--- src/rtl/divider.sv ---
// ============================================================================
// Module   : divider
// Purpose  : Divides CLK by DIV into a registered CLK_OUT; optional one-cycle
//            TICK per output period, compiled in when DIVIDER_TICK_EN is defined.
// Revision : 1.0
// ============================================================================
`default_nettype none

module divider #(
    parameter int DIV   = 40000,
    parameter int CNT_W = $clog2(DIV)
) (
    input  logic CLK,
    input  logic RST_N,
    input  logic EN,
    output logic CLK_OUT
`ifdef DIVIDER_TICK_EN
    ,
    output logic TICK
`endif
);

    // Ratios below 2 collapse to 2; counter is widened if CNT_W is too small.
    localparam int D_EFF = (DIV < 2) ? 2 : DIV;
    localparam int W     = (CNT_W < $clog2(D_EFF)) ? $clog2(D_EFF) : CNT_W;
    localparam logic [W-1:0] LAST = W'(D_EFF - 1);
    localparam logic [W-1:0] HALF = W'(D_EFF / 2);

    logic [W-1:0] cnt;
    logic [W-1:0] cnt_next;

    always_comb begin
        cnt_next = cnt + W'(1);
        if (cnt == LAST) begin
            cnt_next = '0;
        end
    end

    // CLK_OUT follows the value the counter takes on this edge.
    always_ff @(posedge CLK or negedge RST_N) begin
        if (!RST_N) begin
            cnt     <= '0;
            CLK_OUT <= 1'b0;
        end else if (EN) begin
            cnt     <= cnt_next;
            CLK_OUT <= (cnt_next >= HALF);
        end
    end

`ifdef DIVIDER_TICK_EN
    always_ff @(posedge CLK or negedge RST_N) begin
        if (!RST_N) begin
            TICK <= 1'b0;
        end else begin
            TICK <= EN && (cnt_next == LAST);
        end
    end
`endif

endmodule

`default_nettype wire

--- config.mk ---
export PLATFORM = asap7
export DESIGN_NAME = divider
export DESIGN_NICKNAME = d
export VERILOG_FILES = /design/src/rtl/divider.sv
export SDC_FILE = /design/constraint.sdc
export NUM_CORES = 1
export LEC_CHECK = 0
export BUFFER_PORTS_ARGS = -buffer_cell BUFx3_ASAP7_75t_R
export CORE_MARGIN = 1.2
export CORE_UTILIZATION = 40
export CORNER = WC
export DETAILED_ROUTE_END_ITERATION = 10
export GPL_ROUTABILITY_DRIVEN = 0
export SLEW_MARGIN = 20
export SYNTH_ARGS = -nofsm -noshare
export SYNTH_HDL_FRONTEND = slang
export SYNTH_SLANG_ARGS = --single-unit
--- constraint.sdc ---
# times in ps, capacitances in fF
create_clock -name CLK -period 540 [get_ports CLK]
set_clock_uncertainty 5 [all_clocks]
set_input_delay 54 -clock CLK [delete_from_list [all_inputs] [get_ports CLK]]
set_output_delay 54 -clock CLK [all_outputs]
set_load 0.5 [all_outputs]
* Yosys cells after proc, flatten, opt, wreduce, memory -nomap -nowiden
Index checks and enable logic that the tools add are counted.
** Word-level totals
- Register bits after elaboration :: 17
- Input bits :: 3
- Output and inout port bits :: 1
- Logic and storage cells :: 6
** Cells by class
- $add $sub $neg :: 1
- Order comparisons :: 1
- Equal/unequal tests :: 1
- Mux-type cells :: 1
** Operator list (count)
- adder 16 x 1 -> 16 bit (second input constant) :: 1
- == test 16 bit (second input constant) :: 1
- >= comparator 16 x 15 -> 1 bit (second input constant) :: 1
- two-way mux 16 bit :: 1

* Logic depth before layout (Yosys ltp)
Gate-level depths: netlist (run 1).
- Word-level depth :: 3
- Gate-level depth with buffers :: 7
- Depth with buffers taken out :: 6

* Worst setup path before layout (run 1)
Ideal clock, no wire load.
- Kind :: register to register
- Start point :: register cnt[0]
- End point :: register CLK_OUT
- Library setup time :: 34.6 ps
- Data arrival time :: 462.4 ps
- Data required time :: 500.4 ps
- Setup slack :: 38.0 ps
- Cell stages (with the launch flop) :: 8
- Buffers on the path :: 1
- Clock period less this slack :: 502.0 ps
- Cell sequence :: DFFASRHQNx1 -> OR5x1 -> BUFx3 -> OR4x1 -> OAI21x1 -> AND4x1 -> AND5x1 -> OA31x2
** On the way
- Longest elaborated chain between the ends :: 3
- Elaborated cells on any way between the ends :: 4
- Those cells by class :: add/sub: 1; order compare: 1; eq/ne: 1; mux: 1
** RTL lines
- start: declaration :: line 29 : logic [W-1:0] cnt;
- start signal: assignment :: line 45 : cnt <= cnt_next;
- adder 16 x 1 -> 16 bit or == test 16 bit (tied branches) :: line 33, 34
- two-way mux 16 bit (*) :: line 34 : if (cnt == LAST) begin
- >= comparator 16 x 15 -> 1 bit (*) :: line 46 : CLK_OUT <= (cnt_next >= HALF);
- end signal: assignment :: line 46
- end: declaration :: line 16 : output logic CLK_OUT
Every way passes the cells marked *; elsewhere a longest branch is shown, timed or not.
A chain may end at the register's enable or synchronous reset.

* Final worst setup path (run 1)
- Start point :: register cnt[2]
- End point :: register CLK_OUT
The elaborated chain is that of the path after synthesis.

==> summary.md, run 1 <==
| Metric | Value |
|---|---|
| CTS Root Buffer Type | BUFx2_ASAP7_75t_R |
| Total Die Area | 71.8 um^2 |
| Clock net sink count | 17 |
| Antenna diode count | 0 |
| Sequential fraction of design power | 45.8% |
| Overall fraction of global-route tracks in use | 4.60% |
| Post-synthesis instance area | 14.8 um^2 |
| Routed wire per std cell | 1.42 um |
| Number of DRC markers in iteration 0 | 8 |
| Post-place instance area | 17.0 um^2 |
| Terminating pin of the worst hold path | cnt[12] |
| Via count of the first global-routing pass | 880 |
| Share of async-settable or async-resettable flops after synthesis | 100% |
| Signed area change from the synthesized netlist to the final layout | 18.7% |
| Data required time of the critical path | 573 ps |
| Min-Delay Path Class | primary input to register |
| Hold path depth | 2 |
| Switching power summed over all nets | 0.0493 mW |
| Number of buffers and inverters on the critical path | 0 |
| Xor/xnor cell area share of the yosys netlist | 9.77% |
| Overall die height | 8.48 um |
| Leakage power | 161 nW |
| Upper clock frequency limit | 1970 MHz |
| HPWL after DPL | 181 um |
| Post-synthesis cell count | 102 |
| Routed Wire Length | 242 um |
| Fraction of final layout cells with drive strength greater than 1 | 31.0% |
| Vias after detailed routing | 990 |
| Worst slew margin relative to its limit | 60.1% |
| Number of optimization iterations in the first detailed-route pass | 2 |
| Worst Path Class, Setup | register to register |
| Number of nets in the final layout | 133 |
| Reg2Reg Launch Point | cnt[2] |
| Status | completed |
| CP max stage delay | 117 ps |
| Post-Syn Area per Cell | 0.145 um^2 |
| Depth of the worst register-to-register path | 6 |
| Final Setup Violations | 0 |
| Part of the total power dissipated in combinational logic | 43.5% |
| Dominant delay contributor by cell family on the critical path | simple AND/OR/NAND/NOR gates |
| Time the final worst path needs with I/O delays and setup | 508 ps |
| Number of levels in the clock H-tree | 1 |
| Core Region | 34.0 um^2 |
| Worst-path cell chain | OR5x1, OR4x1, OAI21x1, AND4x1, AND5x1, OA31x2 |
| Flop-to-flop setup slack | 32 ps |
| Total negative slack | 0 ps |
| Largest fanout on the critical path | 4 |
| Capture point of the worst reg-to-reg path | CLK_OUT |
| Initial standard-cell utilization of the core | 43.5% |
| Switch share | 36.1% |
| Top-level port count | 4 |
| Measured slew at the worst slew-check pin | 128 ps |
| Adder-cell area share of the yosys netlist | 0% |
| Number of CTS-inserted buffers | 3 |
| Hold Vio Cnt, Final | 0 |
| Data arrival time of the critical path | 541 ps |
| Port bufs | 3 |
| Clock tree from TritonCTS | built |
| Die boundary width | 8.48 um |
| Final std cell area, no fill | 17.5 um^2 |
| Part of the power in the clock network | 10.7% |
| Drt via density | 5.79 |
| PD cells | 7790 nW/um^2 |
| Maximum vdd ir drop | 2.39 mV |
| Slowest cell on the critical path | DFFASRHQNx1_ASAP7_75t_R |
| Clk pin slew, worst setup/hold paths | 45 ps |
| Floorplan row count | 21 |
| Combinational family with the most area after synthesis | simple AND/OR/NAND/NOR gates |
| Complex-gate fraction of the synthesized area | 16.0% |
| Minimum hold slack | 10.6 ps |
| DRC violations left | 0 |
| Internal power summed over all cells | 0.0871 mW |
| Clock latency reported for the late side of the worst-skew pair | 65 ps |
| Number of storage elements in the synthesis netlist | 17 |
| Remaining antenna violation count | 0 |
| Startpoint of the tightest hold check path | EN |
| Commonest non-fill, non-tap cells in the layout | DFFASRHQNx1_ASAP7_75t_R, TIEHIx1_ASAP7_75t_R, BUFx2_ASAP7_75t_R |
| Final core utilization | 51.6% |
| Simple-gate area share of the yosys netlist | 24.8% |
| Maximum root-to-sink buffer count | 2 |
| Buffer count from post-CTS setup fixing | 0 |
| Main flop type after synthesis | DFFASRHQNx1_ASAP7_75t_R |
| Setup repair after global routing missed its margin | no |
| Share of the yosys chip area belonging to registers | 43.6% |
| Fraction of the cycle the final worst path needs | 94.0% |
| Warning count from the yosys run | 1 |
| First-pass GRT wire length | 402 um |
| Critical Path End Type | register |
| Count of distinct cell types in the synthesized netlist | 24 |
| Max-cap viol count | 0 |
| Largest net degree at the start of global routing | 14 |
| Crit start category | register |
| Final global-route overflow total | 0 |
| Number of pins with negative max-slew slack in the final report | 0 |
==> how the worst max path moves through the flow <==
stage,slack (ps),endpoint,start,cells after the start
6_report,32,CLK_OUT,cnt[2],6
2_1_floorplan,38,CLK_OUT,cnt[0],7
3_3_place_gp,44,CLK_OUT,cnt[3],6
3_5_place_dp,40,CLK_OUT,cnt[2],6
4_1_cts,35,CLK_OUT,cnt[2],6
5_1_grt,21,CLK_OUT,cnt[2],6
==> through the flow <==
step / setup WS (ps) / cells / power [mW]
3_5_place_dp: 39.6 / 164 / 0.122
5_1_grt: 20.6 / 171 / 0.142
3_3_place_gp: 43.7 / 164 / 0.122
6_report: 32.1 / 171 / 0.137
2_1_floorplan: 38.0 / 118 / 0.113
4_1_cts: 35.1 / 171 / 0.137
==> worst reg2reg max path, delay by kind of cell (launching register included) <==
kind | cells | stage delay, ps
AOI/OAI and AO/OA | 2 | 70
DFF | 1 | 117
and+or+nand+nor | 4 | 290
==> power by group through the flow <==
stage	Combinational, mW	Clock (mW)	Sequential (mW)
2_1_floorplan	0.0508	0	0.0619
3_3_place_gp	0.0587	0	0.0631
3_5_place_dp	0.0588	0	0.0634
4_1_cts	0.0593	0.0151	0.0625
5_1_grt	0.0625	0.0160	0.0639
6_report	0.0594	0.0146	0.0625
==> flip-flops by register name, indices dropped and copies added (netlist names) <==
register  flops
cnt          16
CLK_OUT       1
==> cells by family (layout without fill, tap and decap cells) <==
family | count (synthesis) | in the layout
flip-flops | 17 | 17
other | 1 | 17
buffers and inverters | 15 | 26
AO/OA/AOI/OAI | 21 | 21
XOR/XNOR | 9 | 9
AND/OR/NAND/NOR | 39 | 39
==> layout make-up <==
class | instances | area (um^2)
clock buffers | 4 | 0.292
repair buffers | 12 | 0.919
fillers | 175 | 16.5
inverters | 10 | 0.437
multi-input cells | 69 | 7.46
well taps | 42 | 1.22
flip-flops and latches | 17 | 6.44
tie cells | 17 | 0.744
==> timing repair <==
item,CTS,global route
hold endpoints to repair,17,0
hold buffers,3,0
resized for setup,0,0
==> synth_stat cells, types with 2 or more instances <==
| library cell | instances | share of area, % |
|---|---|---|
| NOR2x1_ASAP7_75t_R | 9 | 5.3 |
| OA21x2_ASAP7_75t_R | 5 | 3.5 |
| OR2x2_ASAP7_75t_R | 2 | 1.2 |
| OR3x1_ASAP7_75t_R | 6 | 3.6 |
| OAI21x1_ASAP7_75t_R | 4 | 3.2 |
| AO21x1_ASAP7_75t_R | 5 | 3.0 |
| INVx1_ASAP7_75t_R | 10 | 3.0 |
| AND2x2_ASAP7_75t_R | 5 | 3.0 |
| OA211x2_ASAP7_75t_R | 2 | 1.6 |
| AOI21x1_ASAP7_75t_R | 3 | 2.4 |
| BUFx2_ASAP7_75t_R | 4 | 2.0 |
| DFFASRHQNx1_ASAP7_75t_R | 17 | 44 |
| OR5x1_ASAP7_75t_R | 2 | 1.6 |
| NAND2x1_ASAP7_75t_R | 2 | 1.2 |
| XNOR2x2_ASAP7_75t_R | 4 | 4.3 |
| OR4x1_ASAP7_75t_R | 6 | 4.1 |
| XOR2x2_ASAP7_75t_R | 5 | 5.4 |
| AND4x1_ASAP7_75t_R | 5 | 3.5 |
==> per-layer routing <==
layer | routed length (um) | GRT usage [%]
M7 | 0 | 0
M6 | 0 | 0
M5 | 4 | 1.85
M4 | 22 | 1.48
M3 | 111 | 8.49
M2 | 103 | 10.8
No activity file was read; power rests on OpenSTA's default activity.
==> inputs of run 2 (changes only) <==
--- a/config.mk
+++ b/config.mk
@@ -11,6 +11,7 @@
 export CORNER = WC
 export DETAILED_ROUTE_END_ITERATION = 10
 export GPL_ROUTABILITY_DRIVEN = 0
+export MAX_ROUTING_LAYER = M5
 export SLEW_MARGIN = 20
 export SYNTH_ARGS = -nofsm -noshare
 export SYNTH_HDL_FRONTEND = slang
==> summary.md, run 2 (same netlist as run 1, synthesis figures left out) <==
| Metric | Value |
|---|---|
| Number of levels in the clock H-tree | 1 |
| Flip-flop count of the largest register after layout | 16 |
| Buffer count from post-CTS setup fixing | 0 |
| Total negative slack | 0 ps |
| Setup repair after global routing missed its margin | no |
| Filler instances | 199 |
| Hold Vio Cnt, Final | 0 |
| Measured slew at the worst slew-check pin | 133 ps |
| Worst path setup slack after routing | 38.3 ps |
| Clk pin slew, worst setup/hold paths | 46 ps |
| Register with the highest flop count | cnt |
| Number of CTS-inserted buffers | 3 |
| Fraction of the cycle the final worst path needs | 92.9% |
| Via count of the first global-routing pass | 951 |
| Hold path depth | 2 |
| Data arrival time of the critical path | 537 ps |
| Drt via density | 5.74 |
| Leakage power | 161 nW |
| Total Die Area | 71.8 um^2 |
| Remaining antenna violation count | 0 |
| Port bufs | 3 |
| Overall fraction of global-route tracks in use | 6.26% |
| Count of placed standard cells in the final layout, fillers left out | 171 |
| Startpoint of the tightest hold check path | EN |
| Maximum root-to-sink buffer count | 2 |
| Largest registers in the final layout | cnt (16), CLK_OUT (1) |
| Critical Path End Type | register |
| Status | completed |
| Core Region | 34.0 um^2 |
| Crit start category | register |
| Largest net degree at the start of global routing | 14 |
| Clock net sink count | 17 |
| Upper clock frequency limit | 1990 MHz |
| Antenna diode count | 0 |
| First-pass GRT wire length | 425 um |
| Number of pins with negative max-slew slack in the final report | 0 |
| Min-Delay Path Class | primary input to register |
| Data required time of the critical path | 575 ps |
| Minimum hold slack | 9.84 ps |
| Number of DRC markers in iteration 0 | 23 |
| Flop-to-flop setup slack | 38 ps |
| Final std cell area, no fill | 17.5 um^2 |
| Worst Path Class, Setup | register to register |
| CTS Root Buffer Type | BUFx2_ASAP7_75t_R |
| Initial standard-cell utilization of the core | 43.5% |
| Number of optimization iterations in the first detailed-route pass | 2 |
| Final Setup Violations | 0 |
| Top-level port count | 4 |
| Hold-fix buffer count after cts | 3 |
| Terminating pin of the worst hold path | cnt[12] |
| Signed area change from the synthesized netlist to the final layout | 18.7% |
| Depth of the worst register-to-register path | 6 |
| Commonest non-fill, non-tap cells in the layout | DFFASRHQNx1_ASAP7_75t_R, TIEHIx1_ASAP7_75t_R, BUFx2_ASAP7_75t_R |
| Time the final worst path needs with I/O delays and setup | 502 ps |
| Final global-route overflow total | 0 |
| Routed Wire Length | 250 um |
| Clock tree from TritonCTS | built |
| Maximum vdd ir drop | 2.10 mV |
| Post-CTS resize count | 0 |
| PD cells | 7800 nW/um^2 |
| Max-cap viol count | 0 |
| Reg2Reg Launch Point | cnt[2] |
| Overall die height | 8.48 um |
| Post-place instance area | 17.0 um^2 |
| Floorplan row count | 21 |
| Die boundary width | 8.48 um |
| Post-placement setup slack | 43.4 ps |
| Largest fanout on the critical path | 4 |
| Count of placed standard cells including taps | 164 |
| HPWL after DPL | 187 um |
| Routed wire per std cell | 1.46 um |
| Capture point of the worst reg-to-reg path | CLK_OUT |
| Worst slew margin relative to its limit | 58.4% |
| Vias after detailed routing | 982 |
| Number of nets in the final layout | 133 |
| DRC violations left | 0 |
| Clock latency reported for the late side of the worst-skew pair | 66 ps |
| Fraction of final layout cells with drive strength greater than 1 | 31.0% |
[run 2: worst max path at each step]
stage	from	endpoint	slack [ps]	cells past startpoint
final	cnt[2]	CLK_OUT	38	6
after global routing	cnt[2]	CLK_OUT	21	6
after CTS	cnt[3]	CLK_OUT	39	6
after detailed placement	cnt[2]	CLK_OUT	43	6
after global placement	cnt[2]	CLK_OUT	43	6
after floorplan	cnt[0]	CLK_OUT	38	7
[run 2: per-stage QoR]
stage / power (mW) / utilization, %
6_report: 0.137 / 51.6
5_1_grt: 0.143 / 51.6
4_1_cts: 0.138 / 51.6
3_5_place_dp: 0.123 / 50.1
3_3_place_gp: 0.122 / 50.1
2_1_floorplan: 0.113 / -
[run 2: power breakdown]
part           internal [mW]  total (mW)  switching, mW
clock                0.00587      0.0148        0.00896
combinational         0.0330      0.0595         0.0264
sequential            0.0483      0.0625         0.0141
total                 0.0871       0.137         0.0495
[run 2: area by class of cell]
| class | instances | area, um^2 | area share [%] |
|---|---|---|---|
| Inverter | 10 | 0.437 | 2.50 |
| Sequential cell | 17 | 6.44 | 36.8 |
| Tap cell | 42 | 1.22 | 6.99 |
| Clock buffer | 4 | 0.292 | 1.66 |
| Multi-Input combinational cell | 69 | 7.46 | 42.6 |
| Timing Repair Buffer | 12 | 0.919 | 5.24 |
| Tie cell | 17 | 0.744 | 4.24 |
[run 2: per-layer routing]
metal  part of all wire (%)  global-route usage (%)  wire length, um
M7                        0                       -                0
M4                      5.6                    1.12               14
M2                       44                    11.5              109
M6                        0                       -                0
M3                       48                    8.99              121
M5                      2.0                    1.85                5
[run 2: worst max-delay path, stage by stage (launching register included)]
cell and delay (ps):
DFFASRHQNx1_ASAP7_75t_R 115, OR5x1_ASAP7_75t_R 91, OR4x1_ASAP7_75t_R 77, OAI21x1_ASAP7_75t_R 28, AND4x1_ASAP7_75t_R 54, AND5x1_ASAP7_75t_R 66, OA31x2_ASAP7_75t_R 42
==> inputs of run 3 (changes only) <==
--- a/config.mk
+++ b/config.mk
@@ -12,6 +12,7 @@
 export DETAILED_ROUTE_END_ITERATION = 10
 export GPL_ROUTABILITY_DRIVEN = 0
 export MAX_ROUTING_LAYER = M5
+export RECOVER_POWER = 100
 export SLEW_MARGIN = 20
 export SYNTH_ARGS = -nofsm -noshare
 export SYNTH_HDL_FRONTEND = slang
==> constraint.sdc (replaced) <==
# times in ps, capacitances in fF
create_clock -name CLK -period 540 [get_ports CLK]
set_clock_uncertainty 5 [all_clocks]
set_input_delay 108 -clock CLK [delete_from_list [all_inputs] [get_ports CLK]]
set_output_delay 108 -clock CLK [all_outputs]
set_load 0.5 [all_outputs]
==> summary.md, run 3 (same netlist as run 1, synthesis figures left out) <==
| Metric | Value |
|---|---|
| Status | completed |
| Number of optimization iterations in the first detailed-route pass | 2 |
| Largest fanout on the critical path | 4 |
| Fraction of final layout cells with drive strength greater than 1 | 29.9% |
| Count of placed standard cells in the final layout, fillers left out | 169 |
| Min-Delay Path Class | primary input to asynchronous set/reset pin |
| Clock tree from TritonCTS | built |
| Buffer count from post-CTS setup fixing | 0 |
| Initial standard-cell utilization of the core | 43.5% |
| Fraction of the cycle the final worst path needs | 93.1% |
| Number of nets in the final layout | 131 |
| DRC violations left | 0 |
| Internal power summed over all cells | 0.0868 mW |
| First-pass GRT wire length | 408 um |
| Number of pins with negative max-slew slack in the final report | 0 |
| Data required time of the critical path | 574 ps |
| Remaining antenna violation count | 0 |
| Count of placed standard cells including taps | 165 |
| Hold-fix buffer count after cts | 0 |
| Port bufs | 3 |
| Commonest non-fill, non-tap cells in the layout | DFFASRHQNx1_ASAP7_75t_R, TIEHIx1_ASAP7_75t_R, BUFx2_ASAP7_75t_R |
| Routed Wire Length | 244 um |
| Data arrival time of the critical path | 537 ps |
| Final Setup Violations | 0 |
| PD cells | 7860 nW/um^2 |
| Part of the power in the clock network | 10.8% |
| CTS Root Buffer Type | BUFx2_ASAP7_75t_R |
| Signed area change from the synthesized netlist to the final layout | 17.4% |
| Total negative slack | 0 ps |
| Capture point of the worst reg-to-reg path | CLK_OUT |
| Antenna diode count | 0 |
| Setup repair after global routing missed its margin | no |
| Clock latency reported for the late side of the worst-skew pair | 65 ps |
| Final global-route overflow total | 0 |
| Core Region | 34.0 um^2 |
| Routed wire per std cell | 1.44 um |
| Post-placement setup slack | 43.2 ps |
| Upper clock frequency limit | 1990 MHz |
| Switching power summed over all nets | 0.0494 mW |
| Reg2Reg Launch Point | cnt[2] |
| Launching element of the worst setup path | cnt[2] |
| Overall die height | 8.48 um |
| Critical Path End Type | register |
| Flop-to-flop setup slack | 37 ps |
| Max-cap viol count | 0 |
| Overall fraction of global-route tracks in use | 6.00% |
| Top-level port count | 4 |
| Clock net sink count | 17 |
| Floorplan row count | 21 |
| Destination of the critical timing path | CLK_OUT |
| Number of DRC markers in iteration 0 | 10 |
| Via count of the first global-routing pass | 886 |
| Switch share | 36.2% |
| Largest net degree at the start of global routing | 18 |
| Number of levels in the clock H-tree | 1 |
| Maximum vdd ir drop | 2.15 mV |
| Time the final worst path needs with I/O delays and setup | 503 ps |
| Minimum hold slack | 42.9 ps |
| Total Die Area | 71.8 um^2 |
| Depth of the worst register-to-register path | 6 |
| Worst Path Class, Setup | register to register |
| Crit start category | register |
| Largest registers in the final layout | cnt (16), CLK_OUT (1) |
| Drt via density | 5.69 |
| Sequential fraction of design power | 46.0% |
| Measured slew at the worst slew-check pin | 116 ps |
| Worst path setup slack after routing | 37.0 ps |
| Maximum root-to-sink buffer count | 2 |
| Number of CTS-inserted buffers | 3 |
| Part of the total power dissipated in combinational logic | 43.2% |
| Post-CTS resize count | 0 |
| Worst slew margin relative to its limit | 63.7% |
| Hold Vio Cnt, Final | 0 |
| Die boundary width | 8.48 um |
| HPWL after DPL | 185 um |
| Leakage power | 158 nW |
| Flip-flop count of the largest register after layout | 16 |
| Clk pin slew, worst setup/hold paths | 45 ps |
| Vias after detailed routing | 961 |
| Register with the highest flop count | cnt |
==> run 3: worst min-delay path by stage <==
stage,start,slack (ps),depth (start not counted),end
after floorplan,RST_N,75,0,CLK_OUT
after global placement,cnt[11],95,1,cnt[11]
after detailed placement,cnt[11],99,1,cnt[11]
after CTS,RST_N,30,1,CLK_OUT
after global routing,RST_N,40,1,cnt[4]
final,RST_N,43,1,cnt[4]
==> run 3: metrics by stage <==
step	total power [mW]	utilization [%]	instance area, um^2
2_1_floorplan	0.113	-	15.5
3_3_place_gp	0.122	50.3	17.1
3_5_place_dp	0.123	50.3	17.1
4_1_cts	0.137	51.1	17.4
5_1_grt	0.142	51.0	17.3
6_report	0.136	51.0	17.3
==> run 3: area by class of cell <==
cell class,count,area [um^2]
flip-flops and latches,17,6.44
clock buffers,4,0.292
tie cells,17,0.744
fillers,181,16.7
repair buffers,10,0.729
multi-input cells,69,7.46
well taps,42,1.22
inverters,10,0.437
==> run 3: power by group through the flow <==
stage	sequential [mW]	combinational [mW]	clock, mW
6_report	0.0627	0.0589	0.0147
3_5_place_dp	0.0635	0.0592	0
2_1_floorplan	0.0619	0.0508	0
4_1_cts	0.0626	0.0594	0.0153
5_1_grt	0.0638	0.0622	0.0161
3_3_place_gp	0.0631	0.0588	0
==> run 3: layer usage <==
metal	vias up	wire (um)	share of wire (%)	track usage, %
M4	5	10	4.1	1.07
M1	385	-	-	-
M7	-	0	0	-
M2	547	111	45	11.1
M5	0	5	2.0	1.85
M6	0	0	0	-
M3	24	116	48	8.54
==> run 3: critical path, cell delays in order, from the launching register on <==
cell and delay, ps:
DFFASRHQNx1_ASAP7_75t_R 116, OR5x1_ASAP7_75t_R 90, OR4x1_ASAP7_75t_R 77, OAI21x1_ASAP7_75t_R 28, AND4x1_ASAP7_75t_R 54, AND5x1_ASAP7_75t_R 65, OA31x2_ASAP7_75t_R 41
